File: config.mk
export PLATFORM = ihp-sg13g2
export DESIGN_NAME = operand_fetch_stage
export DESIGN_NICKNAME = d
export VERILOG_FILES = /design/src/rtl/operand_fetch_stage.sv
export SDC_FILE = /design/constraint.sdc
export NUM_CORES = 1
export LEC_CHECK = 0
export BUFFER_PORTS_ARGS = -buffer_cell sg13g2_buf_2
export CELL_PAD_IN_SITES_DETAIL_PLACEMENT = 0
export CELL_PAD_IN_SITES_GLOBAL_PLACEMENT = 1
export CORE_UTILIZATION = 46
export DETAILED_ROUTE_END_ITERATION = 10
export MAX_ROUTING_LAYER = Metal4
export PLACE_DENSITY = 0.78
export SKIP_CTS_REPAIR_TIMING = 1
export SYNTH_ARGS = -nofsm -noshare
export SYNTH_HDL_FRONTEND = slang
export SYNTH_SLANG_ARGS = --single-unit
File: constraint.sdc
create_clock -name clk -period 1 [get_ports clk]
set_input_delay 0.15 -clock clk [delete_from_list [all_inputs] [get_ports clk]]
set_output_delay 0.15 -clock clk [all_outputs]
set_load 0.005 [all_outputs]
File: src/rtl/operand_fetch_stage.sv
// Operand fetch stage: architectural register file with write-back bypass and
// immediate select, followed by a valid/ready pipeline output register.
//
// Ports:
//   clk, rst_n                 clock, asynchronous active-low reset
//   wb_en, wb_addr, wb_data    write-back port into the register file
//   in_valid / in_ready        handshake with the decode stage
//   src_addr, dst_addr         source/destination register addresses
//   immediate, category        immediate value and instruction category
//   flush                      squash held and incoming instruction
//   out_valid / out_ready      handshake with the execute stage
//   out_op1, out_op2           registered operands
//   out_src_addr, out_dst_addr registered addresses (used for stalled refresh)
//   out_category               registered category
module operand_fetch_stage #(
  parameter int unsigned WIDTH   = 16,
  parameter int unsigned ADDR_W  = 3,
  parameter int unsigned CAT_W   = 2,
  parameter int unsigned IMM_CAT = 1,
  parameter int unsigned ZERO_R0 = 0
) (
  input  logic              clk,
  input  logic              rst_n,
  input  logic              wb_en,
  input  logic [ADDR_W-1:0] wb_addr,
  input  logic [WIDTH-1:0]  wb_data,
  input  logic              in_valid,
  output logic              in_ready,
  input  logic [ADDR_W-1:0] src_addr,
  input  logic [ADDR_W-1:0] dst_addr,
  input  logic [WIDTH-1:0]  immediate,
  input  logic [CAT_W-1:0]  category,
  input  logic              flush,
  output logic              out_valid,
  input  logic              out_ready,
  output logic [WIDTH-1:0]  out_op1,
  output logic [WIDTH-1:0]  out_op2,
  output logic [ADDR_W-1:0] out_src_addr,
  output logic [ADDR_W-1:0] out_dst_addr,
  output logic [CAT_W-1:0]  out_category
);

  localparam int unsigned NREGS = 1 << ADDR_W;
  localparam logic [CAT_W-1:0] ImmCat = CAT_W'(IMM_CAT);
  localparam bit ZeroR0 = (ZERO_R0 != 0);

  logic [WIDTH-1:0]  regs_q [NREGS];
  logic              valid_q;
  logic [WIDTH-1:0]  op1_q, op2_q;
  logic [ADDR_W-1:0] src_q, dst_q;
  logic [CAT_W-1:0]  cat_q;

  logic              wb_writable;
  logic [WIDTH-1:0]  rd_src, rd_dst, op2_sel;
  logic              accept, stall;

  // A write to the hardwired zero register is dropped everywhere: no store,
  // no bypass, no refresh.
  assign wb_writable = wb_en && !(ZeroR0 && (wb_addr == '0));

  always_comb begin
    rd_src = regs_q[src_addr];
    if (ZeroR0 && (src_addr == '0)) begin
      rd_src = '0;
    end else if (wb_writable && (wb_addr == src_addr)) begin
      rd_src = wb_data;
    end

    rd_dst = regs_q[dst_addr];
    if (ZeroR0 && (dst_addr == '0)) begin
      rd_dst = '0;
    end else if (wb_writable && (wb_addr == dst_addr)) begin
      rd_dst = wb_data;
    end

    op2_sel = (category == ImmCat) ? immediate : rd_dst;
  end

  assign in_ready = (!valid_q || out_ready) && !flush;
  assign accept   = in_valid && in_ready;
  assign stall    = valid_q && !out_ready;

  // Register file; write-back ignores flush and the handshake.
  always_ff @(posedge clk or negedge rst_n) begin
    if (!rst_n) begin
      for (int i = 0; i < int'(NREGS); i++) begin
        regs_q[i] <= '0;
      end
    end else if (wb_writable) begin
      regs_q[wb_addr] <= wb_data;
    end
  end

  // Output pipeline register.
  always_ff @(posedge clk or negedge rst_n) begin
    if (!rst_n) begin
      valid_q <= 1'b0;
      op1_q   <= '0;
      op2_q   <= '0;
      src_q   <= '0;
      dst_q   <= '0;
      cat_q   <= '0;
    end else if (flush) begin
      valid_q <= 1'b0;
    end else if (accept) begin
      valid_q <= 1'b1;
      op1_q   <= rd_src;
      op2_q   <= op2_sel;
      src_q   <= src_addr;
      dst_q   <= dst_addr;
      cat_q   <= category;
    end else if (valid_q && out_ready) begin
      valid_q <= 1'b0;
    end else if (stall) begin
      // Keep the held operands coherent with write-backs that land while the
      // instruction waits; an immediate operand 2 is never a register value.
      if (wb_writable && (wb_addr == src_q)) begin
        op1_q <= wb_data;
      end
      if (wb_writable && (cat_q != ImmCat) && (wb_addr == dst_q)) begin
        op2_q <= wb_data;
      end
    end
  end

  assign out_valid    = valid_q;
  assign out_op1      = op1_q;
  assign out_op2      = op2_q;
  assign out_src_addr = src_q;
  assign out_dst_addr = dst_q;
  assign out_category = cat_q;

endmodule
* Word-level counts from Yosys, hierarchy flattened
Index checks and enable logic that the tools add are counted.
** Operators by class
- Magnitude comparators :: 4
- Equal/unequal tests :: 7
- Mux-type cells :: 23
- Bitwise gates (word level) :: 4
- Reductions and logical operators :: 21
** Operators with widths (number)
- 16-bit 2-to-1 mux :: 16
- 128-bit bitwise mux :: 1
- 16-bit binary-select mux with 3-bit select :: 2
- 16-bit demux with 3-bit select :: 1
- 3-bit == test :: 4
- 4-bit greater-or-equal comparator (second input constant) :: 3
- 3-bit inverter with 4-bit output :: 3
- 1-bit logical AND :: 10
- 4-bit AND reduction :: 2
- 2-bit nonzero test :: 3
- 4-bit by 1-bit less-than comparator with 1-bit output (second input constant) :: 1
- 1-bit logical NOT :: 3
- 1-bit 2-to-1 mux :: 3
- 3-bit nonzero test :: 1
- 2-bit by 1-bit == test with 1-bit output (second input constant) :: 1
- 2-bit by 1-bit inequality test with 1-bit output (second input constant) :: 1
- 2-bit inequality test (second input constant) :: 1
- 2-bit AND reduction :: 1
- 1-bit logical OR :: 1
- 1-bit inverter :: 1
** Word-level totals
- Register bits after elaboration :: 169
- Bits of input ports :: 49
- Output and inout bits :: 42
- Word-level logic and storage cells :: 73

* Logic depth before layout (Yosys ltp)
- Depth in word-level cells :: 7
- Gate-level depth with buffers :: 8
- Mapped depth without buffers :: 5

* Worst setup path before layout
Ideal clock, no wire load.
- Path type :: input port to flip-flop
- From :: input port src_addr[0]
- To :: register op1_q[12], in the netlist out_op1[12]
- Library setup time :: 0.122 ns
- Data arrival time :: 0.934 ns
- Data required time :: 0.878 ns
- Slack :: -0.056 ns
- Cell stages on the path :: 6
- Buffers on the path :: 2
- Cells stage by stage :: buf_8 buf_4 mux4_1 mux2_1 mux2_1 mux2_1
** Between the ends
- Word-level cells in the longest chain between the ends :: 6
- Elaborated cells between the ends (all ways) :: 8
- Those cells by class :: eq/ne: 1; mux: 5; bitwise: 1; reduce/logical: 1
** RTL lines
- start: declaration :: line 29 : input logic [ADDR_W-1:0] src_addr,
- 3-bit inverter with 4-bit output (not written as such) :: line 62 : rd_src = regs_q[src_addr];
- 16-bit binary-select mux with 3-bit select :: line 62
- 16-bit 2-to-1 mux (not written as such) (2 in series) :: line 62
- 16-bit 2-to-1 mux (*) :: line 65 : end else if (wb_writable && (wb_addr == src_addr)) begin
- 16-bit 2-to-1 mux (*) :: line 105 : end else if (accept) begin
- end signal: assignment :: line 107 : op1_q <= rd_src;
- end signal: assignment :: line 118 : op1_q <= wb_data;
- end: declaration :: line 49 : logic [WIDTH-1:0] op1_q, op2_q;
Every way passes the cells marked *; elsewhere a longest branch is shown, timed or not. The select of a mux whose other input is x is not followed.
A chain may end at the register's enable or synchronous reset.

* Worst setup path after layout
- From :: register valid_q, in the netlist out_valid
- To :: register op2_q[11], in the netlist out_op2[11]
** Between the ends
- Word-level cells in the longest chain between the ends :: 6
- Elaborated cells between the ends (all ways) :: 11
- Those cells by class :: eq/ne: 1; mux: 1; reduce/logical: 9
** RTL lines
- start: declaration :: line 48 : logic valid_q;
- start signal: assignment :: line 97 : valid_q <= 1'b0;
- start signal: assignment :: line 104 : valid_q <= 1'b0;
- start signal: assignment :: line 106 : valid_q <= 1'b1;
- 1-bit logical NOT :: line 79 : assign in_ready = (!valid_q || out_ready) && !flush;
- 1-bit logical OR :: line 79
- 1-bit logical AND :: line 79
- 1-bit logical AND :: line 80 : assign accept = in_valid && in_ready;
- 2-bit inequality test (no source line) or 2-bit nonzero test (tied branches)
- 4-bit AND reduction (no source line)
- end signal: assignment :: line 108 : op2_q <= op2_sel;
- end signal: assignment :: line 121 : op2_q <= wb_data;
- end: declaration :: line 49
Parallel ways exist; a longest one is shown, timed or not.

==> impl_metrics.py <==
metrics = {
    "synthesis": {
        "synth.top_cells.by_area": "sg13g2_dfrbpq_1 (49%), sg13g2_mux2_1 (22%), sg13g2_mux4_1 (12%)",
        "syn_area_per_cell_um2": 24.6,
        "ys_seq_area_frac": 0.491,
        "syn-instance-count": 685,
        "netlist_area_um2": 16900,
        "post-synth-top-area-cell": "sg13g2_dfrbpq_1",
        "number_of_nets_in_the_synthesized_netlist": 734,
        "register_bit_count_reported_by_yosys": 169,
        "yosys.area.top_type_share": 0.491,
        "yosys_warn_count": 1,
        "yosysUniqueCellTypes": 33,
    },
    "job": {
        "maxCapViolCount": 0,
    },
    "sta": {
        "setup_repair_after_global_routing_missed_its_margin": "yes",
        "fin_ws_ns": -0.0667,
        "fmax_mhz": 937,
        "finalMaxSlewViolations": 0,
        "tightestPinTransition_ns": 0.298,
        "fanout_violations": 1,
        "setup_violations": 30,
        "final.setup_skew_ns": 0.00629,
        "final_critical_delay_including_setup_and_external_delays_ns": 1.07,
        "final_hold_viol_count": 0,
        "min_period_over_period": 1.07,
        "slew_headroom": 0.881,
    },
    "routing": {
        "detailroute.via_count": 6579,
        "metal4WireLength_um": 1270,
        "drt_iter0_drc": 428,
        "drt.antenna.violating_nets": 0,
        "wire_per_inst_um": 39.9,
        "drc": 0,
        "postRouteWirelength_um": 38000,
        "vias_per_cell": 6.91,
        "detail_route.wirelength.metal2_um": 19800,
        "wl_metal3_um": 16900,
        "dr.pass1.iters": 4,
    },
    "final_layout": {
        "mostFrequentLayoutCell": "sg13g2_mux2_1",
        "insertedDiodeCount": 0,
        "area_delta_synth_final_pct": 22.7,
        "layout_common_cells": "sg13g2_mux2_1 (208), sg13g2_dfrbpq_1 (168), sg13g2_buf_2 (122)",
        "final_layout_size_suffix_gt1_frac": 0.264,
        "final_std_cells_w_o_fill": 952,
        "layout.nets": 993,
    },
    "worst_setup_path": {
        "crit_path_start": "out_valid$_DFFE_PN0P_",
        "worstSetupEndpoint": "out_op2[11]$_DFFE_PN0P_",
        "r2r_start": "out_valid$_DFFE_PN0P_",
        "worst-endpoint-required_ns": 1.24,
        "worst_reg_to_reg_setup_slack_ns": -0.07,
        "cp-start-kind": "flip-flop",
        "critPathArrivalTime_ns": 1.30,
        "critical_path.reg2reg.endpoint": "out_op2[11]$_DFFE_PN0P_",
        "worstSetupPathType": "flip-flop to flip-flop",
        "crit_fanout": 8,
        "worstRegToRegCells": 6,
        "crit_path_end_kind": "flip-flop",
    },
    "clock_network": {
        "clk_pin_slew_worst_paths_ns": 0.03,
        "numCtsBuffers": 49,
        "cts_tree": "built",
        "ctsHtreeMaxLevel": 5,
        "max-clock-path-buffers": 3,
        "cts_root_buffer": "sg13g2_buf_8",
        "tritoncts_num_sinks": 169,
        "clk-insertion-delay-late_ns": 0.37,
    },
    "placement": {
        "number_of_cells_after_detailed_placement": 882,
        "place_congestion": 0.612,
        "buffer_ports.inserted": 90,
        "preCtsSetupSlack_ns": -0.311,
        "dpl.hpwl_um": 28800,
    },
    "floorplanning": {
        "chipHeight_um": 227,
        "dieArea_um2": 51300,
        "fp-row-count": 50,
        "core-area_um2": 36100,
        "dieWidth_um": 227,
        "start_util": 0.467,
        "design.portCount": 91,
        "taps": 0,
    },
    "outcome": {
        "outcome": "finished, violations left",
        "violations": "max-fanout violations, negative setup slack",
    },
    "global_route": {
        "overflow": 0,
        "first_global_vias": 6970,
        "grt_first_pass_wirelength_um": 56400,
        "grtUsageTotal": 0.136,
        "grt_start_max_net_pins": 17,
        "number_of_antenna_violations_at_the_first_check_in_global_routing": 0,
    },
    "power_and_ir_drop": {
        "ir_worst_vdd_v": 0.0145,
        "power.static_leakage_nw": 1150,
        "p_per_area_nw_per_um2": 1060,
    },
    "min_path": {
        "holdCritPathClass": "input pin to flip-flop",
    },
}
==> synth_stat cells (all sizes together) <==
master / instances
a21o: 3
a21oi: 3
a22oi: 5
and2: 11
and3: 1
and4: 2
buf: 72
dfrbpq: 169
inv: 3
mux2: 208
mux4: 53
nand2: 22
nand2b: 14
nand3: 1
nand4: 2
nor2: 29
nor2b: 13
nor3: 13
nor4: 11
o21ai: 35
or2: 3
xnor2: 9
xor2: 3
==> routing by layer <==
layer	part of all wire	global-route usage
Metal2	0.52	0.244
Metal3	0.45	0.157
Metal4	0.033	0.00273
Metal5	0	-
==> state kept, by name (all words and copies together), names as in the netlist <==
name / flops
out_category: 2
out_op2: 16
out_valid: 1
regs_q: 128
out_op1: 16
out_src_addr: 3
out_dst_addr: 3
==> how the worst min path moves through the flow <==
stage | slack (ns) | endpoint | from | cells after the start
global placement | 0.27 | out_op2[1]$_DFFE_PN0P_ | out_op2[1]$_DFFE_PN0P_ | 2
finish | 0.02 | out_op2[10]$_DFFE_PN0P_ | wb_data[10] | 3
detailed placement | 0.28 | out_op2[14]$_DFFE_PN0P_ | out_op2[14]$_DFFE_PN0P_ | 2
CTS | -0.02 | out_category[1]$_DFFE_PN0P_ | category[1] | 2
global route | 0.003 | regs_q[91]$_DFFE_PN0P_ | wb_data[11] | 2
floorplan | 0.25 | out_category[0]$_DFFE_PN0P_ | rst_n | 0
==> stage by stage <==
| stage | util | instance area (um^2) | power [mW] | hold slack, ns | TNS [ns] |
|---|---|---|---|---|---|
| final | 0.573 | 20700 | 21.9 | 0.0196 | -0.906 |
| after global routing | 0.573 | 20700 | 22.6 | 0.00293 | -2.39 |
| after CTS | 0.566 | 20400 | 21.9 | -0.0245 | -2.13 |
| after detailed placement | 0.523 | 18900 | 14.9 | 0.281 | -24.96 |
| after global placement | 0.523 | 18900 | 14.7 | 0.274 | -18.84 |
| after floorplan | - | 17000 | 13.6 | 0.247 | -0.0771 |
==> cell families (layout without fill, tap and decap cells) <==
family / Yosys count / after routing / share of synthesized area
muxes: 261 / 261 / 0.343
DFF: 169 / 169 / 0.491
AOI/OAI and AO/OA: 46 / 46 / 0.0266
and+or+nand+nor: 122 / 122 / 0.0638
buffers and inverters: 75 / 342 / 0.0652
xor gates and xnor gates: 12 / 12 / 0.0103
==> critical path: stages, from the launching register on <==
cell and delay, ns:
sg13g2_dfrbpq_2 0.19, sg13g2_nor2b_2 0.11, sg13g2_and4_2 0.20, sg13g2_a21o_2 0.15
sg13g2_buf_8 0.10, sg13g2_o21ai_1 0.06, sg13g2_o21ai_1 0.11
==> area by class of cell <==
class,instances,area [um^2]
flip-flops and latches,169,8280
multi-input cells,441,7520
clock buffers,50,1510
inverters,3,21.8
fillers,1786,15400
repair buffers,280,3320
clock inverters,9,49.0
==> power breakdown <==
| group | total, mW | switching, mW | internal, mW |
|---|---|---|---|
| clock | 7.02 | 2.23 | 4.78 |
| sequential | 11.7 | 0.727 | 10.9 |
| combinational | 3.22 | 1.17 | 2.04 |
Note: power is estimated with default switching activity, not from simulation.
